==> src/rtl/percept_pkg.sv <==
// Shared state encoding and sizing helpers for the bit-serial perceptron controller.
package percept_pkg;

  typedef enum logic [2:0] {
    IDLE  = 3'd0,
    LOAD  = 3'd1,
    MAC   = 3'd2,
    FLUSH = 3'd3,
    FMAC  = 3'd4,
    READ  = 3'd5,
    DONE  = 3'd6
  } state_e;

  localparam int unsigned DEF_SIZE = 32;

  function automatic int unsigned load_len(input int unsigned size);
    return 2 * size;
  endfunction

  function automatic int unsigned read_len(input int unsigned size);
    return 4 * size + 1;
  endfunction

  function automatic int unsigned acc_w(input int unsigned size);
    return 4 * size;
  endfunction

  localparam int unsigned LOAD_LEN = load_len(DEF_SIZE);
  localparam int unsigned READ_LEN = read_len(DEF_SIZE);
  localparam int unsigned ACC_W    = acc_w(DEF_SIZE);
  localparam int unsigned CNT_W    = $clog2(READ_LEN + 1);

endpackage

==> src/rtl/percept_serdes.sv <==
// Operand parallel-to-serial register feeding the datapath, and the serial-to-parallel
// result register filled from the datapath readout (MSB first).
import percept_pkg::*;

module percept_serdes #(
  parameter int unsigned SIZE = 32
) (
  input  logic                clk,
  input  logic                nRst,
  input  logic                load_i,
  input  logic [SIZE-1:0]     a_i,
  input  logic [SIZE-1:0]     b_i,
  input  logic                shift_i,
  input  logic                cap_i,
  input  logic                sdo_i,
  output logic                ser_o,
  output logic [4*SIZE-1:0]   par_o
);

  logic [2*SIZE-1:0] sreg_q, sreg_d;
  logic [4*SIZE-1:0] res_q, res_d;

  // Next-state for the operand shifter and the result capture register.
  always_comb begin
    sreg_d = sreg_q;
    res_d  = res_q;
    if (load_i) begin
      sreg_d = {a_i, b_i};
    end else if (shift_i) begin
      // Zero fill leaves the shifter empty after a full load, so the serial line idles low.
      sreg_d = {sreg_q[2*SIZE-2:0], 1'b0};
    end else begin
      sreg_d = sreg_q;
    end
    if (cap_i) begin
      res_d = {res_q[4*SIZE-2:0], sdo_i};
    end else begin
      res_d = res_q;
    end
  end

  // Register update.
  always_ff @(posedge clk or negedge nRst) begin
    if (!nRst) begin
      sreg_q <= '0;
      res_q  <= '0;
    end else begin
      sreg_q <= sreg_d;
      res_q  <= res_d;
    end
  end

  assign ser_o = sreg_q[2*SIZE-1];
  assign par_o = res_q;

endmodule

==> src/rtl/percept_ctrl.sv <==
// Sequencing FSM for one bit-serial perceptron datapath: loads operand pairs,
// strobes the MAC, flushes the product pipeline and reads back the accumulator.
import percept_pkg::*;

module percept_ctrl #(
  parameter int unsigned SIZE = 32
) (
  input  logic                clk,
  input  logic                nRst,
  input  logic                in_valid_i,
  output logic                in_ready_o,
  input  logic [SIZE-1:0]     in_a_i,
  input  logic [SIZE-1:0]     in_b_i,
  input  logic                in_last_i,
  output logic                res_valid_o,
  input  logic                res_ready_i,
  output logic [4*SIZE-1:0]   result_o,
  output logic                busy_o,
  output logic                pc_shift_in_o,
  output logic                pc_shift_out_o,
  output logic                pc_mul_and_acc_o,
  output logic                pc_data_in_o,
  input  logic                pc_data_out_i
);

  localparam int unsigned LD_N = load_len(SIZE);
  localparam int unsigned RD_N = read_len(SIZE);
  localparam int unsigned AW   = acc_w(SIZE);
  localparam int unsigned CW   = $clog2(RD_N + 1);
  localparam logic [CW-1:0] LD_LAST = CW'(LD_N - 1);
  localparam logic [CW-1:0] RD_LAST = CW'(RD_N - 1);
  localparam logic [CW-1:0] AW_CNT  = CW'(AW);
  localparam logic [CW-1:0] ONE     = CW'(1);

  state_e        state_q, state_d;
  logic [CW-1:0] cnt_q, cnt_d;
  logic          last_q, last_d;
  logic          load_s, shift_s, cap_s;
  logic          in_ready_q, res_valid_q, busy_q;
  logic          shift_in_q, shift_out_q, mac_q;

  // Next-state, cycle counter and serdes enables.
  always_comb begin
    state_d = state_q;
    cnt_d   = cnt_q;
    last_d  = last_q;
    load_s  = 1'b0;
    shift_s = 1'b0;
    cap_s   = 1'b0;
    case (state_q)
      IDLE: begin
        if (in_valid_i && in_ready_q) begin
          state_d = LOAD;
          cnt_d   = '0;
          last_d  = in_last_i;
          load_s  = 1'b1;
        end else begin
          state_d = IDLE;
        end
      end
      LOAD: begin
        shift_s = 1'b1;
        if (cnt_q == LD_LAST) begin
          state_d = MAC;
          cnt_d   = '0;
        end else begin
          cnt_d = cnt_q + ONE;
        end
      end
      MAC: begin
        state_d = last_q ? FLUSH : IDLE;
        cnt_d   = '0;
      end
      FLUSH: begin
        if (cnt_q == LD_LAST) begin
          state_d = FMAC;
          cnt_d   = '0;
        end else begin
          cnt_d = cnt_q + ONE;
        end
      end
      FMAC: begin
        state_d = READ;
        cnt_d   = '0;
      end
      READ: begin
        // The datapath registers its serial output, so bits arrive one cycle after each shift.
        cap_s = (cnt_q != '0);
        if (cnt_q == RD_LAST) begin
          state_d = DONE;
          cnt_d   = '0;
        end else begin
          cnt_d = cnt_q + ONE;
        end
      end
      DONE: begin
        if (res_ready_i) begin
          state_d = IDLE;
        end else begin
          state_d = DONE;
        end
      end
      default: begin
        state_d = IDLE;
        cnt_d   = '0;
        last_d  = 1'b0;
      end
    endcase
  end

  // State, counter and registered outputs decoded from the next state.
  always_ff @(posedge clk or negedge nRst) begin
    if (!nRst) begin
      state_q     <= IDLE;
      cnt_q       <= '0;
      last_q      <= 1'b0;
      in_ready_q  <= 1'b1;
      res_valid_q <= 1'b0;
      busy_q      <= 1'b0;
      shift_in_q  <= 1'b0;
      shift_out_q <= 1'b0;
      mac_q       <= 1'b0;
    end else begin
      state_q     <= state_d;
      cnt_q       <= cnt_d;
      last_q      <= last_d;
      in_ready_q  <= (state_d == IDLE);
      res_valid_q <= (state_d == DONE);
      busy_q      <= (state_d != IDLE);
      shift_in_q  <= (state_d == LOAD) || (state_d == FLUSH);
      shift_out_q <= (state_d == READ) && (cnt_d < AW_CNT);
      mac_q       <= (state_d == MAC) || (state_d == FMAC);
    end
  end

  percept_serdes #(.SIZE(SIZE)) u_serdes (
    .clk     (clk),
    .nRst    (nRst),
    .load_i  (load_s),
    .a_i     (in_a_i),
    .b_i     (in_b_i),
    .shift_i (shift_s),
    .cap_i   (cap_s),
    .sdo_i   (pc_data_out_i),
    .ser_o   (pc_data_in_o),
    .par_o   (result_o)
  );

  assign in_ready_o       = in_ready_q;
  assign res_valid_o      = res_valid_q;
  assign busy_o           = busy_q;
  assign pc_shift_in_o    = shift_in_q;
  assign pc_shift_out_o   = shift_out_q;
  assign pc_mul_and_acc_o = mac_q;

endmodule

==> config.mk <==
export PLATFORM = ihp-sg13g2
export DESIGN_NAME = percept_ctrl
export DESIGN_NICKNAME = d
export VERILOG_FILES = /design/src/rtl/percept_pkg.sv /design/src/rtl/percept_serdes.sv /design/src/rtl/percept_ctrl.sv
export SDC_FILE = /design/constraint.sdc
export NUM_CORES = 1
export LEC_CHECK = 0
export BUFFER_PORTS_ARGS = -buffer_cell sg13g2_buf_2
export CAP_MARGIN = 20
export CORE_MARGIN = 20
export CORE_UTILIZATION = 25
export DETAILED_ROUTE_END_ITERATION = 6
export PLACE_DENSITY = 0.5
export SYNTH_ARGS = -nofsm -noshare
export SYNTH_HDL_FRONTEND = slang
export SYNTH_SLANG_ARGS = --single-unit
==> constraint.sdc <==
create_clock -name clk -period 1.7 [get_ports clk]
set_input_delay 0 -clock clk [delete_from_list [all_inputs] [get_ports clk]]
set_output_delay 0 -clock clk [all_outputs]
set_load 0.01 [all_outputs]
==> flow_summary.yaml, run 1 <==
synthesis:
  ys_seq_elements: 210
  synth.net_count: 751
  netlist.area_leader.share_pct: 62.9
  ys_top_cells_by_count: "dfrbpq_1, mux2_1, o21ai_1, inv_1, a22oi_1"
  synth_most_common_cell: "dfrbpq_1"
  mappedNetlistArea_sq_um: 16300
  synth_top_cell_by_area: "dfrbpq_1"
  ys_warn_count: 1
  avgSynthCellArea_sq_um: 24.0
  synthTopCellsByArea: "dfrbpq_1, mux2_1, a22oi_1"
  ys_types: 34
  ys.flop_type: "dfrbpq_1"
  seq_area_frac_synth_pct: 62.9
  syn-instance-count: 681
clocking:
  clockBufferDepth: 3
  post-cts-setup-buffer-count: 0
  clock-sinks: 210
  ctsResizeCount: 0
  cts_tree: "built"
  cts_made_buffers: 32
  cts-htree-levels: 2
  clock-root-buffer: "buf_8"
  insertion_delay_ns: 0.30
  path_clk_slew_ns: 0.03
  cts_hold_buf: 70
drt:
  ant_nets: 0
  wl_metal3_um: 16300
  route.detailed.drc: 0
  vias_per_cell: 5.93
  drt-initial-drc-count: 299
  detailedRoute.firstPassIterationCount: 5
  vias: 6176
  routedLengthmetal2_um: 17200
  wirelength_um: 33900
  wl_metal4_um: 441
  avgRoutedWirePerCell_um: 32.5
power:
  peakVddDrop_uv: 9410
  power_mw: 14.5
  p_per_area_nw_per_um2: 704
  p_leak_nw: 2860
die:
  die_w_um: 296
  io_pins: 205
  num_rows: 66
  die_h_um: 296
  die-area_sq_um: 87400
  initial_utilization_pct: 25.7
  taps: 0
  core_area_sq_um: 63700
place:
  dp_cells: 937
  dp_hpwl_um: 25500
  gp_congestion: 0.559
  io_buffer_count: 204
cells_and_area:
  antennaDiodeCount: 0
  finalNonFillerCells: 1041
  area_growth_pct: 25.6
  fin_nets: 1111
  layout-drive-gt1-share_pct: 25.4
timing:
  tightest_slew_ns: 0.372
  hold_viol_final: 0
  timing.final.crit_share_pct: 85.3
  hold-worst-slack_ns: 0.252
  finalClockSkew_ns: 0.0147
  fin_tns_setup_ns: 0
  drv_fanout: 0
  relSlewSlack_pct: 85.2
  rsz0062_at_grt: "false"
  fmax_ghz: 0.689
  min_period_ns: 1.45
  slew_viol_final: 0
  setup_viol_count_final: 0
global_routing:
  gr-total-overflow: 0
  grt_max_degree: 9
  grtUsageTotal_pct: 4.98
  grt_pass1_wl_um: 51000
  grt_pass1_vias: 6906
  antenna_found_initial: 0
worst_setup_path:
  cpPeakStageDelay_ns: 0.25
  cpMostUsedCell: "buf_2"
  cp.required_ns: 1.88
  critPathSlowestCell: "nor4_2"
  crit_arrival_ns: 1.63
  crit_fanout: 8
  crit_family: "buffers and inverters"
  critPathBufInv: 3
  start_kind: "register"
  crit_type: "register to register"
  end_kind: "register"
  path_cells: "nor4_2 -> nand2_2 -> o21ai_1 -> buf_8 -> buf_2 -> buf_2 -> mux2_1"
hold_path:
  hp-class: "input port to register"
outcome:
  outcome: "completed"
flow_run:
  cap_violations: 0
## state kept, by name (all words and copies together) (netlist names), 3 cells and up
register and cells:
u_serdes.par_o 128, u_serdes.sreg_q 64, cnt_q 8, state_q 3
## metrics by stage
stage / cell area (sq um) / setup WS [ns] / util [%]
2_1_floorplan: 16300 / 0.510 / -
3_3_place_gp: 18000 / 0.234 / 28.2
3_5_place_dp: 18000 / 0.237 / 28.2
4_1_cts: 20500 / 0.235 / 32.2
5_1_grt: 20500 / 0.122 / 32.2
6_report: 20500 / 0.250 / 32.2
## final cells by class
class / count / area, sq um
fill: 4011 / 43200
sequential: 210 / 10300
multi-input combinational: 351 / 4580
timing repair buffer: 375 / 3840
clock buffer: 34 / 1430
inverter: 71 / 386
## cells by family after synthesis
logic type,count (synthesis),synth area share (%)
flops,210,62.9
compound gates,155,9.49
mux,131,14.5
buf+inv,120,9.04
simple gates,62,3.72
xor+xnor,3,0.266
## where the power goes
| group | internal (mW) | switching, mW | total, mW |
|---|---|---|---|
| clock network | 2.68 | 1.44 | 4.12 |
| logic | 1.09 | 1.17 | 2.26 |
| registers | 7.79 | 0.289 | 8.08 |
| total | 11.6 | 2.90 | 14.5 |
## worst min-delay path: stages
cell and delay, ns:
dlygate4sd3_1 0.35, buf_2 0.07, mux2_1 0.08
## per-layer routing
metal / part of all wire [%] / vias to the layer above / GRT usage (%)
Metal1: - / 3293 / -
Metal2: 51 / 2798 / 11.4
Metal3: 48 / 83 / 8.73
Metal4: 1.3 / 2 / 0
Metal5: 0.0030 / - / 0
## placed cells by master (no fill, tap or decap)
cell type | netlist | routed
or2_1 | 2 | 2
buf_8 | 5 | 10
xor2_1 | 2 | 2
buf_4 | 9 | 1
and2_1 | 4 | 4
nor2_1 | 12 | 12
buf_16 | 15 | 29
inv_1 | 71 | 71
nand2_2 | 1 | 1
nor3_1 | 2 | 2
and3_1 | 1 | 1
nand3_1 | 9 | 9
nand4_1 | 6 | 6
mux2_1 | 131 | 131
a21oi_1 | 6 | 6
a221oi_1 | 2 | 2
and4_2 | 1 | 1
nand2_1 | 8 | 8
xnor2_1 | 1 | 1
nor4_2 | 2 | 2
nor2b_1 | 1 | 1
nand2b_1 | 5 | 5
a21o_1 | 3 | 3
nor4_1 | 2 | 2
buf_1 | 11 | 81
nand3b_1 | 1 | 1
a22oi_1 | 69 | 69
nor3_2 | 1 | 1
or3_1 | 2 | 2
o21ai_1 | 75 | 75
dlygate4sd3_1 | 0 | 70
buf_2 | 9 | 218
and4_1 | 1 | 1
dfrbpq_1 | 210 | 210
nand2b_2 | 1 | 1
## worst paths after layout
kind,from,end,slack [ns],cells past startpoint
max in group asynchronous,nRst,u_serdes.sreg_q[37],0.72,5
min in group asynchronous,nRst,u_serdes.sreg_q[12],0.34,2
worst max-delay path,cnt_q[2],u_serdes.par_o[121],0.25,7
worst min register to register,u_serdes.sreg_q[7],u_serdes.sreg_q[7],0.30,2
worst max register to register,cnt_q[2],u_serdes.par_o[121],0.25,7
worst min-delay path,in_a_i[30],u_serdes.sreg_q[62],0.25,3
Power figures use the tool's default switching activity.
==> inputs of run 2 (changes only) <==
==> constraint.sdc (replaced) <==
create_clock -name clk -period 1.7 [get_ports clk]
set_input_delay 0.17 -clock clk [delete_from_list [all_inputs] [get_ports clk]]
set_output_delay 0.17 -clock clk [all_outputs]
set_load 0.01 [all_outputs]
==> run 2 against run 1 <==
  * Clock power about the same
  * Critical path depth stayed put
  * Critical path type unchanged
  * Final area shrank 5.6%
  * Clock skew fell by 0.0036 ns
  * Non-clock buffer count fell by 70
  * Utilization shrank 1.8 points
  * Fmax down 2.0%
  * Sequential power barely moved
==> flow_summary.yaml, run 2 (synthesis gave the netlist of run 1 again) <==
worst_setup_path:
  crit_type: "register to register"
  critPathCapture: "u_serdes.par_o[51]"
  startpoint: "cnt_q[2]"
  start_kind: "register"
  end_kind: "register"
  crit_fanout: 8
  crit_arrival_ns: 1.66
  worstRegToRegCells: 7
  r2r-end: "u_serdes.par_o[51]"
  reg2reg_slack_ns: 0.22
  rr_startpoint: "cnt_q[2]"
  cp.required_ns: 1.88
drt:
  wirelength_um: 32800
  vias_per_cell: 6.01
  drt-initial-drc-count: 220
  avgRoutedWirePerCell_um: 33.8
  ant_nets: 0
  route.detailed.drc: 0
  vias: 5833
  detailedRoute.firstPassIterationCount: 4
power:
  p_leak_nw: 2890
  peakVddDrop_uv: 8290
  p_per_area_nw_per_um2: 740
  power_mw: 14.3
global_routing:
  grt_max_degree: 9
  grt_pass1_wl_um: 48900
  antenna_found_initial: 1
  gr-total-overflow: 0
  grtUsageTotal_pct: 4.81
  grt_pass1_vias: 6578
die:
  taps: 0
  die-area_sq_um: 87400
  die_w_um: 296
  initial_utilization_pct: 25.7
  core_area_sq_um: 63700
  die_h_um: 296
  num_rows: 66
  io_pins: 205
place:
  place_area_sq_um: 17900
  io_buffer_count: 204
  dp_hpwl_um: 25500
  gp_congestion: 0.555
  dp_cells: 937
clocking:
  post-cts-setup-buffer-count: 0
  clock-root-buffer: "buf_8"
  cts_hold_buf: 0
  clockBufferDepth: 3
  cts-htree-levels: 2
  path_clk_slew_ns: 0.03
  clock-sinks: 210
  cts_made_buffers: 32
  insertion_delay_ns: 0.31
  ctsResizeCount: 0
  cts_tree: "built"
cells_and_area:
  final_area_sq_um: 19400
  finalNonFillerCells: 971
  final_common_cell: "buf_2"
  layout.cells.most_common_list: "buf_2, dfrbpq_1, mux2_1"
  largest_register_ffs: 128
  area_growth_pct: 18.5
  fin_nets: 1041
  antennaDiodeCount: 0
  fillers: 4165
  layout-drive-gt1-share_pct: 27.2
  final_core_util_pct: 30.4
timing:
  fmax_ghz: 0.676
  relSlewSlack_pct: 87.5
  fin_tns_setup_ns: 0
  setup_viol_count_final: 0
  hold_viol_final: 0
  finalClockSkew_ns: 0.0111
  drv_fanout: 0
  timing.final.crit_share_pct: 87.1
  slew_viol_final: 0
  tightest_slew_ns: 0.314
  min_period_ns: 1.48
  rsz0062_at_grt: "false"
hold_path:
  hp-class: "input port to register"
flow_run:
  cap_violations: 0
outcome:
  outcome: "completed"
==> run 2: cell types whose count changed in the layout (fill, tap and decap cells not counted) <==
cell           previous run  this run
buf_2                   218       219
buf_8                    10         9
dlygate4sd3_1            70         0
==> run 2: how the worst min path moves through the flow <==
stage                     slack [ns]                 from  cells after the start                  end
after floorplan                 0.27                 nRst                      0               busy_o
after global placement          0.29  u_serdes.sreg_q[21]                      2  u_serdes.sreg_q[21]
after detailed placement        0.29  u_serdes.sreg_q[21]                      2  u_serdes.sreg_q[21]
after CTS                       0.02        pc_data_out_i                      2    u_serdes.par_o[0]
after global routing            0.02        pc_data_out_i                      2    u_serdes.par_o[0]
final                           0.06           in_a_i[30]                      2  u_serdes.sreg_q[62]
==> run 2: area by class of cell <==
type	count	area, sq um	area share [%]
Sequential cell	210	10300	53.1
Multi-Input combinational cell	351	4580	23.6
Timing Repair Buffer	305	2680	13.9
Clock buffer	34	1430	7.40
Inverter	71	386	1.99
==> run 2: power breakdown <==
part	internal (mW)	switching (mW)	total [mW]
Clock	2.68	1.45	4.13
Sequential	7.79	0.280	8.07
Combinational	0.985	1.15	2.14
==> run 2: metal layers <==
metal   global-route usage [%]  vias to the layer above  wire length, um
Metal5                       0                        -                0
Metal4                       0                        0              286
Metal2                    11.0                     2645            16600
Metal1                       -                     3153                -
Metal3                    8.46                       35            15900
==> run 2: critical path, stage by stage, from the launching register on <==
cell and delay (ns):
dfrbpq_1 0.23, nor4_2 0.26, nand2_2 0.08, o21ai_1 0.15, buf_8 0.14, buf_4 0.11
buf_1 0.19, mux2_1 0.20
==> run 2: stage by stage <==
| step | setup WS [ns] | hold slack (ns) |
|---|---|---|
| 5_1_grt | 0.113 | 0.0151 |
| 6_report | 0.220 | 0.0640 |
| 4_1_cts | 0.204 | 0.0162 |
| 2_1_floorplan | 0.510 | 0.266 |
| 3_5_place_dp | 0.196 | 0.291 |
| 3_3_place_gp | 0.207 | 0.289 |
==> inputs of run 3 (changes only) <==
--- a/config.mk
+++ b/config.mk
@@ -6,11 +6,11 @@
 export NUM_CORES = 1
 export LEC_CHECK = 0
 export BUFFER_PORTS_ARGS = -buffer_cell sg13g2_buf_2
-export CAP_MARGIN = 20
+export CAP_MARGIN = 25
 export CORE_MARGIN = 20
 export CORE_UTILIZATION = 25
 export DETAILED_ROUTE_END_ITERATION = 6
-export PLACE_DENSITY = 0.5
+export PLACE_DENSITY = 0.51
 export SYNTH_ARGS = -nofsm -noshare
 export SYNTH_HDL_FRONTEND = slang
 export SYNTH_SLANG_ARGS = --single-unit
==> constraint.sdc (replaced) <==
create_clock -name clk -period 1.2 [get_ports clk]
set_input_delay 0.12 -clock clk [delete_from_list [all_inputs] [get_ports clk]]
set_output_delay 0.12 -clock clk [all_outputs]
set_load 0.01 [all_outputs]
==> run 3 against run 2 <==
  * Final area up 9.4%
  * Wire length up 1.6%
  * Sequential power is 41% higher
  * Fmax rose by 24%
  * Die area unchanged
  * Non-clock buffer count up 85
  * Largest cell class unchanged
  * Largest power group unchanged
  * Highest routed layer unchanged
==> flow_summary.yaml, run 3 (synthesis gave the netlist of run 1 again) <==
place:
  dp_hpwl_um: 25700
  gp_congestion: 0.560
  dp_slack_ns: -0.0443
  place_area_sq_um: 18600
  io_buffer_count: 204
drt:
  avgRoutedWirePerCell_um: 31.6
  ant_nets: 0
  drt-initial-drc-count: 245
  vias: 6212
  detailedRoute.firstPassIterationCount: 4
  wirelength_um: 33300
  route.detailed.drc: 0
  vias_per_cell: 5.88
clocking:
  cts_made_buffers: 32
  cts-htree-levels: 2
  cts_tree: "built"
  clock-sinks: 210
  insertion_delay_ns: 0.30
  clock-root-buffer: "buf_8"
  path_clk_slew_ns: 0.03
  clockBufferDepth: 3
timing:
  hold-worst-slack_ns: 0.0246
  timing.final.crit_share_pct: 99.2
  drv_fanout: 0
  slew_viol_final: 0
  fmax_ghz: 0.840
  relSlewSlack_pct: 90.7
  hold_viol_final: 0
  finalWorstSetupSlack_ns: 0.00937
  rsz0062_at_grt: "true"
  fin_tns_setup_ns: 0
  finalClockSkew_ns: 0.0141
  setup_viol_count_final: 0
  tightest_slew_ns: 0.232
  min_period_ns: 1.19
hold_path:
  holdPathEnd: "u_serdes.sreg_q[52]"
  whs_path_depth: 3
  min-delay-start: "in_a_i[20]"
  hp-class: "input port to register"
worst_setup_path:
  rr_startpoint: "cnt_q[5]"
  crit_family: "buffers and inverters"
  cpMostUsedCell: "buf_8"
  path_cells: "nor4_2 -> nand2_2 -> o21ai_1 -> buf_8 -> buf_8 -> buf_8 -> mux2_1"
  cp.required_ns: 1.37
  cp.depth: 7
  crit_arrival_ns: 1.37
  end_kind: "register"
  critPathBufInv: 3
  crit_fanout: 8
  cpPeakStageDelay_ns: 0.19
  crit_type: "register to register"
  start_kind: "register"
  r2r-end: "u_serdes.par_o[47]"
  critPathSlowestCell: "dfrbpq_2"
  worstRegToRegCells: 7
  reg2reg_slack_ns: 0.009
die:
  initial_utilization_pct: 25.7
  die_h_um: 296
  io_pins: 205
  die_w_um: 296
  die-area_sq_um: 87400
  num_rows: 66
  core_area_sq_um: 63700
  taps: 0
power:
  p_per_area_nw_per_um2: 991
  peakVddDrop_uv: 7890
  p_leak_nw: 2830
global_routing:
  grt_max_degree: 9
  antenna_found_initial: 0
  gr-total-overflow: 0
  grt_pass1_vias: 6980
  grtUsageTotal_pct: 4.89
  grt_pass1_wl_um: 50100
cells_and_area:
  final_common_cell: "buf_2"
  fillers: 3974
  antennaDiodeCount: 0
  fin_nets: 1126
  area_growth_pct: 29.7
  layout.cells.most_common_list: "buf_2, dfrbpq_1, mux2_1"
  largest_register_ffs: 128
  final_area_sq_um: 21200
  layout-drive-gt1-share_pct: 29.8
outcome:
  outcome: "completed"
flow_run:
  cap_violations: 0
[run 3: timing repair]
item | CTS | global route
setup buffers | 5 | 1
setup endpoints to repair | 99 | 151
hold buffers | 43 | 4
cloned | 0 | 0
resized for setup | 10 | 18
endpoints found under the hold margin | 43 | 4
pin swaps | 2 | 5
[run 3: area by class of cell]
| type | count | area, sq um | share of cell area (%) |
|---|---|---|---|
| Clock buffer | 34 | 1430 | 6.76 |
| Inverter | 71 | 386 | 1.82 |
| Multi-Input combinational cell | 351 | 4590 | 21.7 |
| Sequential cell | 210 | 10300 | 48.5 |
| Timing Repair Buffer | 390 | 4500 | 21.2 |
[run 3: stage by stage]
stage          utilization, %  std cells  power (mW)
2_1_floorplan               -        681        14.0
3_3_place_gp             29.2        969        14.9
3_5_place_dp             29.2        969        15.0
4_1_cts                  32.8       1051        21.0
5_1_grt                  33.3       1056        21.8
6_report                 33.3       1056        21.0
[run 3: worst max path at each step]
stage                  start                   to
floorplan           cnt_q[4]    u_serdes.par_o[0]
global placement    cnt_q[3]   u_serdes.par_o[23]
detailed placement  cnt_q[3]  u_serdes.par_o[126]
CTS                 cnt_q[5]   u_serdes.par_o[29]
global route        cnt_q[2]   u_serdes.par_o[62]
finish              cnt_q[5]   u_serdes.par_o[47]
[run 3: worst reg2reg max path, stage by stage (launching register included)]
cell and delay [ns]:
dfrbpq_2 0.19, nor4_2 0.17, nand2_2 0.07, o21ai_1 0.14, buf_8 0.15, buf_8 0.11
buf_8 0.09, mux2_1 0.15
[run 3: metal layers]
| metal | track usage [%] | vias to the layer above | part of all wire, % | wire [um] |
|---|---|---|---|---|
| Metal5 | 0 | - | 0 | 0 |
| Metal2 | 11.0 | 2855 | 50 | 16700 |
| Metal3 | 8.70 | 30 | 49 | 16300 |
| Metal1 | - | 3327 | - | - |
| Metal4 | 0 | 0 | 0.95 | 316 |
[run 3: where the power goes]
group / switching (mW) / internal (mW)
Combinational: 1.77 / 1.99
Sequential: 0.393 / 11.0
Clock: 2.02 / 3.79
Total: 4.19 / 16.8
